[src/rtl/arc4_pkg.sv]
// arc4_pkg: shared FSM states and sizing constants for the ARC4 encryptor.
package arc4_pkg;
    typedef enum logic [2:0] {IDLE, INIT, KSA, RDLEN, PRGA, DONE} state_e;
    localparam int SBOX_SIZE = 256;
    localparam int DEFAULT_KEY_BYTES = 3;
endpackage

[src/rtl/arc4_sbox_ram.sv]
// arc4_sbox_ram: 256x8 single-port synchronous RAM holding the ARC4 state S.
module arc4_sbox_ram
    import arc4_pkg::*;
(
    input  logic       clk,
    input  logic [7:0] addr,
    input  logic [7:0] wrdata,
    input  logic       wren,
    output logic [7:0] rddata
);
    logic [7:0] mem_q [SBOX_SIZE];

    always_ff @(posedge clk) begin
        if (wren) mem_q[addr] <= wrdata;
        rddata <= mem_q[addr];
    end
endmodule

[src/rtl/arc4_encrypt.sv]
// arc4_encrypt: reads a length-prefixed plaintext buffer and writes the ARC4
// ciphertext buffer, copying the length byte through unencrypted.
module arc4_encrypt
    import arc4_pkg::*;
#(
    parameter int KEY_BYTES = DEFAULT_KEY_BYTES
) (
    input  logic                   clk,
    input  logic                   rst,
    input  logic                   en,
    output logic                   rdy,
    input  logic [8*KEY_BYTES-1:0] key,
    output logic [7:0]             pt_addr,
    input  logic [7:0]             pt_rddata,
    output logic [7:0]             ct_addr,
    output logic [7:0]             ct_wrdata,
    output logic                   ct_wren
);
    localparam logic [7:0] KLAST = 8'(KEY_BYTES - 1);

    state_e state_q, state_d;
    logic [2:0] ph_q, ph_d;
    logic [7:0] i_q, i_d, j_q, j_d, k_q, k_d, len_q, len_d;
    logic [7:0] si_q, si_d, sj_q, sj_d, kidx_q, kidx_d;
    logic [8*KEY_BYTES-1:0] key_q, key_d, key_sh;
    logic [7:0] ct_addr_q, ct_addr_d, ct_wrdata_q, ct_wrdata_d;
    logic ct_wren_q, ct_wren_d;
    logic [7:0] s_addr, s_wrdata, s_rddata, key_byte;
    logic s_wren;

    arc4_sbox_ram u_sbox (
        .clk    (clk),
        .addr   (s_addr),
        .wrdata (s_wrdata),
        .wren   (s_wren),
        .rddata (s_rddata)
    );

    // Key byte 0 sits in the top byte, so shift the selected byte up to the top.
    assign key_sh = key_q << (8 * int'(kidx_q));
    assign key_byte = key_sh[8*KEY_BYTES-1 -: 8];

    assign rdy = state_q == IDLE;
    assign pt_addr = k_q;
    assign ct_addr = ct_addr_q;
    assign ct_wrdata = ct_wrdata_q;
    assign ct_wren = ct_wren_q;

    always_ff @(posedge clk or posedge rst) begin
        if (rst) begin
            state_q     <= IDLE;
            ph_q        <= '0;
            i_q         <= '0;
            j_q         <= '0;
            k_q         <= '0;
            len_q       <= '0;
            si_q        <= '0;
            sj_q        <= '0;
            kidx_q      <= '0;
            key_q       <= '0;
            ct_addr_q   <= '0;
            ct_wrdata_q <= '0;
            ct_wren_q   <= 1'b0;
        end else begin
            state_q     <= state_d;
            ph_q        <= ph_d;
            i_q         <= i_d;
            j_q         <= j_d;
            k_q         <= k_d;
            len_q       <= len_d;
            si_q        <= si_d;
            sj_q        <= sj_d;
            kidx_q      <= kidx_d;
            key_q       <= key_d;
            ct_addr_q   <= ct_addr_d;
            ct_wrdata_q <= ct_wrdata_d;
            ct_wren_q   <= ct_wren_d;
        end
    end

    always_comb begin
        state_d     = state_q;
        ph_d        = ph_q;
        i_d         = i_q;
        j_d         = j_q;
        k_d         = k_q;
        len_d       = len_q;
        si_d        = si_q;
        sj_d        = sj_q;
        kidx_d      = kidx_q;
        key_d       = key_q;
        ct_addr_d   = ct_addr_q;
        ct_wrdata_d = ct_wrdata_q;
        ct_wren_d   = 1'b0;
        s_addr      = i_q;
        s_wrdata    = i_q;
        s_wren      = 1'b0;
        case (state_q)
            IDLE: begin
                if (en) begin
                    key_d   = key;
                    i_d     = '0;
                    state_d = INIT;
                end
            end
            INIT: begin
                s_wren = 1'b1;
                i_d    = i_q + 8'd1;
                if (i_q == 8'hFF) begin
                    j_d     = '0;
                    kidx_d  = '0;
                    ph_d    = '0;
                    state_d = KSA;
                end
            end
            // Four cycles per i: read S[i], read S[j], write S[i], write S[j].
            KSA: begin
                case (ph_q)
                    3'd0: ph_d = 3'd1;
                    3'd1: begin
                        si_d   = s_rddata;
                        j_d    = j_q + s_rddata + key_byte;
                        s_addr = j_q + s_rddata + key_byte;
                        ph_d   = 3'd2;
                    end
                    3'd2: begin
                        s_wren   = 1'b1;
                        s_wrdata = s_rddata;
                        ph_d     = 3'd3;
                    end
                    default: begin
                        s_addr   = j_q;
                        s_wrdata = si_q;
                        s_wren   = 1'b1;
                        ph_d     = '0;
                        i_d      = i_q + 8'd1;
                        kidx_d   = kidx_q == KLAST ? 8'd0 : kidx_q + 8'd1;
                        if (i_q == 8'hFF) begin
                            k_d     = '0;
                            state_d = RDLEN;
                        end
                    end
                endcase
            end
            RDLEN: begin
                if (ph_q == 3'd0) begin
                    ph_d = 3'd1;
                end else begin
                    len_d       = pt_rddata;
                    ct_wren_d   = 1'b1;
                    ct_addr_d   = '0;
                    ct_wrdata_d = pt_rddata;
                    k_d         = 8'd1;
                    i_d         = '0;
                    j_d         = '0;
                    ph_d        = '0;
                    state_d     = pt_rddata <= 8'd1 ? DONE : PRGA;
                end
            end
            // Six cycles per byte; pt[k] is addressed for the whole step.
            PRGA: begin
                case (ph_q)
                    3'd0: begin
                        s_addr = i_q + 8'd1;
                        i_d    = i_q + 8'd1;
                        ph_d   = 3'd1;
                    end
                    3'd1: begin
                        si_d   = s_rddata;
                        j_d    = j_q + s_rddata;
                        s_addr = j_q + s_rddata;
                        ph_d   = 3'd2;
                    end
                    3'd2: begin
                        sj_d     = s_rddata;
                        s_wren   = 1'b1;
                        s_wrdata = s_rddata;
                        ph_d     = 3'd3;
                    end
                    3'd3: begin
                        s_addr   = j_q;
                        s_wrdata = si_q;
                        s_wren   = 1'b1;
                        ph_d     = 3'd4;
                    end
                    3'd4: begin
                        s_addr = si_q + sj_q;
                        ph_d   = 3'd5;
                    end
                    default: begin
                        ct_wren_d   = 1'b1;
                        ct_addr_d   = k_q;
                        ct_wrdata_d = pt_rddata ^ s_rddata;
                        k_d         = k_q + 8'd1;
                        ph_d        = '0;
                        if (k_q == len_q - 8'd1) state_d = DONE;
                    end
                endcase
            end
            DONE: state_d = IDLE;
            default: state_d = IDLE;
        endcase
    end
endmodule

[config.mk]
export PLATFORM = ihp-sg13g2
export DESIGN_NAME = arc4_encrypt
export DESIGN_NICKNAME = d
export VERILOG_FILES = /design/src/rtl/arc4_pkg.sv /design/src/rtl/arc4_sbox_ram.sv /design/src/rtl/arc4_encrypt.sv
export SDC_FILE = /design/constraint.sdc
export NUM_CORES = 2
export LEC_CHECK = 0
export ABC_AREA = 0
export CAP_MARGIN = 20
export CELL_PAD_IN_SITES_DETAIL_PLACEMENT = 1
export CELL_PAD_IN_SITES_GLOBAL_PLACEMENT = 2
export CORE_ASPECT_RATIO = 1.1
export CORE_MARGIN = 20
export CORE_UTILIZATION = 50
export DETAILED_ROUTE_END_ITERATION = 8
export DONT_BUFFER_PORTS = 1
export PLACE_DENSITY = 0.91
export SYNTH_ARGS = -nofsm -noshare
export SYNTH_HDL_FRONTEND = slang
export SYNTH_SLANG_ARGS = --single-unit
[constraint.sdc]
create_clock -name clk -period 4.55 [get_ports clk]
set_input_delay 0.455 -clock clk [delete_from_list [all_inputs] [get_ports clk]]
set_output_delay 0.455 -clock clk [all_outputs]
set_load 0.02 [all_outputs]
After elaboration in Yosys (flattened, before gate mapping)
Memory sizes are Yosys's and may differ from the RTL's. A register that Yosys moved wholly into a read port is not among the register bits.
Cells that the tools add are included.
W data, S select, Z words.
{"block": "classes", "n_addsub": 7, "order_cmp": 1, "eq_ne": 21, "n_shift": 1, "n_mux": 49, "bitwise_logic": 2, "reduce_logical": 24}
{"operator": "$pmux W8 S2", "n": 8}
{"operator": "$mux W8", "n": 15}
{"operator": "$pmux W8 S4", "n": 2}
{"operator": "$pmux W8 S5", "n": 1}
{"operator": "$pmux W3 S5", "n": 2}
{"operator": "$add A8 B1 Y8 const B", "n": 3}
{"operator": "$add A8 B8 Y8", "n": 3}
{"operator": "$mux W3", "n": 8}
{"operator": "$pmux W8 S3", "n": 1}
{"operator": "$shl A24 B11 Y24", "n": 1}
{"operator": "$ne A2 B2 Y1 const B", "n": 10}
{"operator": "$reduce_and A5 Y1", "n": 3}
{"operator": "$eq A3 B2 Y1 const B", "n": 4}
{"operator": "$pmux W3 S4", "n": 1}
{"operator": "$reduce_and A2 Y1", "n": 5}
{"operator": "$eq A8 B2 Y1 const B", "n": 1}
{"operator": "$eq A8 B8 Y1", "n": 1}
{"operator": "$eq A8 B8 Y1 const B", "n": 1}
{"operator": "$le A8 B1 Y1 const B", "n": 1}
{"operator": "$mux W1", "n": 8}
{"operator": "$reduce_or A2 Y1", "n": 4}
{"operator": "$sub A8 B1 Y8 const B", "n": 1}
{"operator": "$xor A8 B8 Y8", "n": 1}
{"operator": "$reduce_and A7 Y1", "n": 1}
{"operator": "other kinds (14)", "n": 19}
{"block": "word_totals", "reg_bits": 103, "ram_bits": 2048, "inputBits": 35, "out_inout_bits": 26, "word_cells": 119, "n_memories": 1}
{"name": "u_sbox.mem_q", "depth": 256, "word_bits": 8, "read_ports": 1, "rd_clocked_by_memory_dff": 1, "write_ports": 1, "line_no": "arc4_sbox_ram.sv:11", "rtl": "logic [7:0] mem_q [SBOX_SIZE];"}

Longest topological paths before layout
{"block": "depth", "word_depth": 6, "mapped_depth": 24, "depth_no_buf": 12}

Cells and area by module
A second synthesis with hierarchy kept.
{"block": "hier_totals", "hier_cells": 6885, "hier_area_um2": 191406.0}
{"module": "arc4_sbox_ram", "instances": 1, "cells_each": 5980, "area_each_um2": 177943.2, "seq_area_each_um2": 100721.0}
{"module": "arc4_encrypt", "instances": 1, "cells_each": 905, "area_each_um2": 13462.8, "seq_area_each_um2": 5045.8}

Worst setup path after synthesis
OpenSTA, ideal clock, no wires.
{"block": "synth_path", "kind": "reg-to-reg", "from": "reg j_q[0]", "to": "mem u_sbox.mem_q[3][0]", "setup_time_ns": 0.118, "arrival_time_ns": 2.566, "path_slack_ns": 1.866, "stages_incl_launch_ff": 25, "n_path_buf": 12, "path_cell_list": "dfrbpq_1 -> buf_16 -> and2_1 -> buf_2 -> a221oi_1 -> or3_1 -> buf_1 -> and2_1 -> buf_2 -> o21ai_1 -> buf_1 -> a21o_1 -> buf_2 -> a221oi_1 -> buf_1 -> a21o_1 -> and4_1 -> buf_4 -> buf_2 -> and3_2 -> buf_8 -> buf_16 -> nand2_2 -> buf_8 -> mux2_1"}
{"block": "synth_between", "elab_chain_len": 4, "elab_cells_between_ends": 5, "cone_classes": "2 x add/sub; 3 x mux"}
{"item": "start, declared", "line_no": "arc4_encrypt.sv:23", "rtl": "logic [7:0] i_q, i_d, j_q, j_d, k_q, k_d, len_q, len_d;"}
{"item": "start signal, assigned", "line_no": "arc4_encrypt.sv:68", "rtl": "j_q <= j_d;"}
{"item": "$add A8 B8 Y8", "line_no": "arc4_encrypt.sv:123, arc4_encrypt.sv:171"}
{"item": "$add A8 B8 Y8", "line_no": "arc4_encrypt.sv:123", "rtl": "s_addr = j_q + s_rddata + key_byte;"}
{"item": "$pmux W8 S2", "line_no": "arc4_encrypt.sv:118", "rtl": "case (ph_q)"}
{"item": "$pmux W8 S2 (*)", "line_no": "arc4_encrypt.sv:98", "rtl": "case (state_q)"}
{"item": "end, declared", "line_no": "arc4_sbox_ram.sv:11"}
Mark *: on every way between the ends. The rest lies on a longest branch, timed or not.

Final worst setup path
{"block": "layout_path", "from": "reg u_sbox.rddata[2], read port of u_sbox.mem_q", "to": "mem u_sbox.mem_q[4][6]"}
{"block": "layout_between", "elab_chain_len": 4, "elab_cells_between_ends": 5, "cone_classes": "2 x add/sub; 3 x mux"}
{"item": "start, declared", "line_no": "arc4_sbox_ram.sv:9", "rtl": "output logic [7:0] rddata"}
{"item": "$add A8 B8 Y8 (*)", "line_no": "arc4_encrypt.sv:123, arc4_encrypt.sv:171"}
{"item": "$add A8 B8 Y8", "line_no": "arc4_encrypt.sv:123"}
{"item": "$pmux W8 S2", "line_no": "arc4_encrypt.sv:118"}
{"item": "$pmux W8 S2 (*)", "line_no": "arc4_encrypt.sv:98"}
Marked as above.

==> impl_results.md <==
- Outcome: finished with violations
- Failing checks: fanout limit
- DR vias: 62,816
- Post-synthesis cell area: 191,000 sq um
- Yosys cell types: 38
- ANT nets after route: 0
- Clock transition at path regs: 0.03 ns
- All-Layer GR Usage: 11.8%
- Largest Register: u_sbox.mem_q
- First-pass GRT wire length: 588 mm
- Setup crit end kind: register
- Slew Limit Fails: 0
- DRT iter0 DRCs: 3,486
- Max-cap violations: 0
- Routed wl Metal3: 175 mm
- Initial Utilization: 50.5%
- Hold/Removal Path Class: reg2reg
- Max Clock Freq: 0.230 GHz
- CTS tree: built
- DRT Pass-1 Iters: 6
- # Taps: 0
- Fin Setup TNS: 0 ns
- Share of cells above drive strength 1: 7.22%
- Pleak: 10,600 nW
- Seq/Total Area, Yosys: 55.4%
- Arrival @ worst endpoint: 4.70 ns
- Cells after Synth: 7,076
- Register-to-register setup slack: 0.20 ns
- Post-DR wirelength/cell: 42.9 um
- H-tree depth: 6
- CTS sink cnt: 2,159
- Post-DP Area: 202,000 sq um
- I/O Pins: 61
- Type of origin of the critical path: register
- DRT Metal2 WL: 220 mm
- Crit Path Class: reg2reg
- Origin of the critical flop-to-flop path: u_sbox.rddata[2]
- GRT overflow: 0
- Total Power: 0.0586 W
- Synth area leaders: dfrbpq_1 55%, mux2_1 20%, mux4_1 13%
- Pwr per Cell Area: 265 nW/um^2
- Number of global-route vias before repair: 68,248
- Skew final: 0.0280 ns
- Die Y: 688 um
- Period minus WS final: 4.35 ns
- Port bufs: 0
- Non-Filler Instances: 9,493
- Core footprint: 378,000 sq um
- Die width: 629 um
- Final nets: 9,485
- RD Place Congestion: 0.470
- Critical Path Fanout Max: 8
- Hpwl dp: 301 mm
- Clock root buffer: buf_16
- Num CTS Buffers: 351
- Max_slew headroom: 66.1%
- Pin count of the biggest net entering global routing: 17
- Final clock period utilization by the worst path: 95.6%
- WHS Endpoint: kidx_q[7]
- Worst-Skew Late Latency: 0.48 ns
- VDD IR-drop max: 7.48 mV
- Largest register FFs: 2,048
- Final Cell Area: 221,000 sq um
- CTS Buffer Depth: 4
- Biggest regs: u_sbox.mem_q (2048), key_q (24)
- WHS: 0.313 ns
- Hold_sp: kidx_q[7]
- CP required: 4.90 ns
- # setup viols final: 0
- #FFs+latches synth: 2,159
- Syn Area/Cell: 27.0 sq um
- Final WL: 407 mm
- WHS Path Cells: 1
- Metal4 wire len: 11.4 mm
- Synth-to-layout area growth: 15.6%
- R2R Path End: u_sbox.mem_q[4][6]
- Rows: 170
- Pins over their fanout limit: 1
- Post-synth top area cell: dfrbpq_1
- DRC: 0
- Initial antenna violation count: 3
- Post-synth top area share: 55.4%
- Least-Margin Pin Slew: 0.849 ns
- R2R cell count: 18
- Die ar.: 433,000 sq um
- Hold violation count in the final report: 0
- Placed insts: 9,059
- Mean number of vias per cell: 6.62
- Yosys warns: 1
## report_power, final
part           internal, W  switching, W
clock               0.0126       0.00614
combinational      0.00577       0.00552
sequential          0.0280      0.000608
## cell type report
cell class	count	area, sq um
Inverter	97	530
Fill cell	20566	158000
Clock buffer	393	17800
Sequential cell	2159	106000
Antenna cell	2	10.9
Tie cell	2056	14900
Clock inverter	1	5.44
Timing Repair Buffer	879	7150
Multi-Input combinational cell	3906	74300
## Yosys cell counts, drive strengths merged
cell type	n
dfrbpq	2159
mux2	2119
buf	913
mux4	656
nand2	269
nor2	225
o21ai	130
inv	97
nand3	63
a22oi	61
a21oi	59
nor3	43
a21o	37
a221oi	34
xnor2	29
nand2b	28
and2	22
and3	19
nand4	19
xor2	18
nor2b	16
or2	15
nand3b	14
nor4	14
and4	7
or4	7
or3	2
tiehi	1
## critical path, stage by stage (launching register included)
cell      delay (ns)
dfrbpq_1        0.31
buf_1           0.29
nor2_1          0.19
nor2_2          0.15
a21oi_1         0.13
a221oi_1        0.18
xnor2_1         0.27
xnor2_1         0.26
a221oi_1        0.16
or2_1           0.17
a221oi_1        0.24
buf_2           0.29
buf_2           0.18
buf_1           0.16
and3_2          0.22
buf_1           0.22
buf_1           0.30
nand2_2         0.28
mux2_1          0.21
## logic make-up (layout without fill, tap and decap cells)
family                    after synthesis  after routing  synth area share, %
xor gates and xnor gates               47             47                0.357
DFF                                  2159           2159                 55.4
and+or+nand+nor                       763            763                 3.59
other                                   1           2058              0.00380
muxes                                2775           2775                 33.2
AOI/OAI and AO/OA                     321            321                 1.75
buffers and inverters                1010           1370                 5.64
## layout by cell type, fill, tap and decap left out, types with 25 or more instances in the layout
cell type         n
dlygate4sd3_1    32
mux4_1          656
a21o_1           36
nand2_1         193
nor2_1          148
mux2_1         2119
a21oi_1          58
nand2_2          76
tiehi          2056
nand2b_1         28
buf_1           723
nor2_2           77
inv_1            97
nor3_1           42
o21ai_1         130
buf_16          393
a221oi_1         34
nand3_1          63
buf_4            25
buf_2            91
xnor2_1          29
a22oi_1          61
dfrbpq_1       2159
## metal layers
layer / track usage, % / vias up / part of all wire (%)
Metal5: 0 / - / 0.033
Metal2: 29.3 / 30651 / 54
Metal1: - / 30903 / -
Metal3: 18.5 / 1238 / 43
Metal4: 0.355 / 24 / 2.8
## stage by stage
step,setup WS (ns),util [%]
finish,0.201,58.3
global route,-0.0226,58.3
CTS,0.0864,58.3
detailed placement,0.161,53.4
global placement,0.145,53.4
floorplan,1.87,-
## how the worst max path moves through the flow
stage | endpoint | slack [ns] | start
detailed placement | u_sbox.mem_q[203][7] | 0.16 | state_q[1]
finish | u_sbox.mem_q[4][6] | 0.20 | u_sbox.rddata[2]
floorplan | u_sbox.mem_q[3][0] | 1.87 | j_q[0]
global route | u_sbox.mem_q[7][7] | -0.02 | u_sbox.rddata[2]
CTS | u_sbox.mem_q[175][5] | 0.09 | state_q[1]
global placement | u_sbox.mem_q[175][4] | 0.14 | state_q[1]
## timing repair
item                                   CTS  global route
endpoints found under the hold margin   40             0
setup endpoints to repair                0           295
setup buffers                            0             6
gates resized for setup                  0             4
hold buffers                            32             0
No activity file was read; power rests on OpenSTA's default activity.
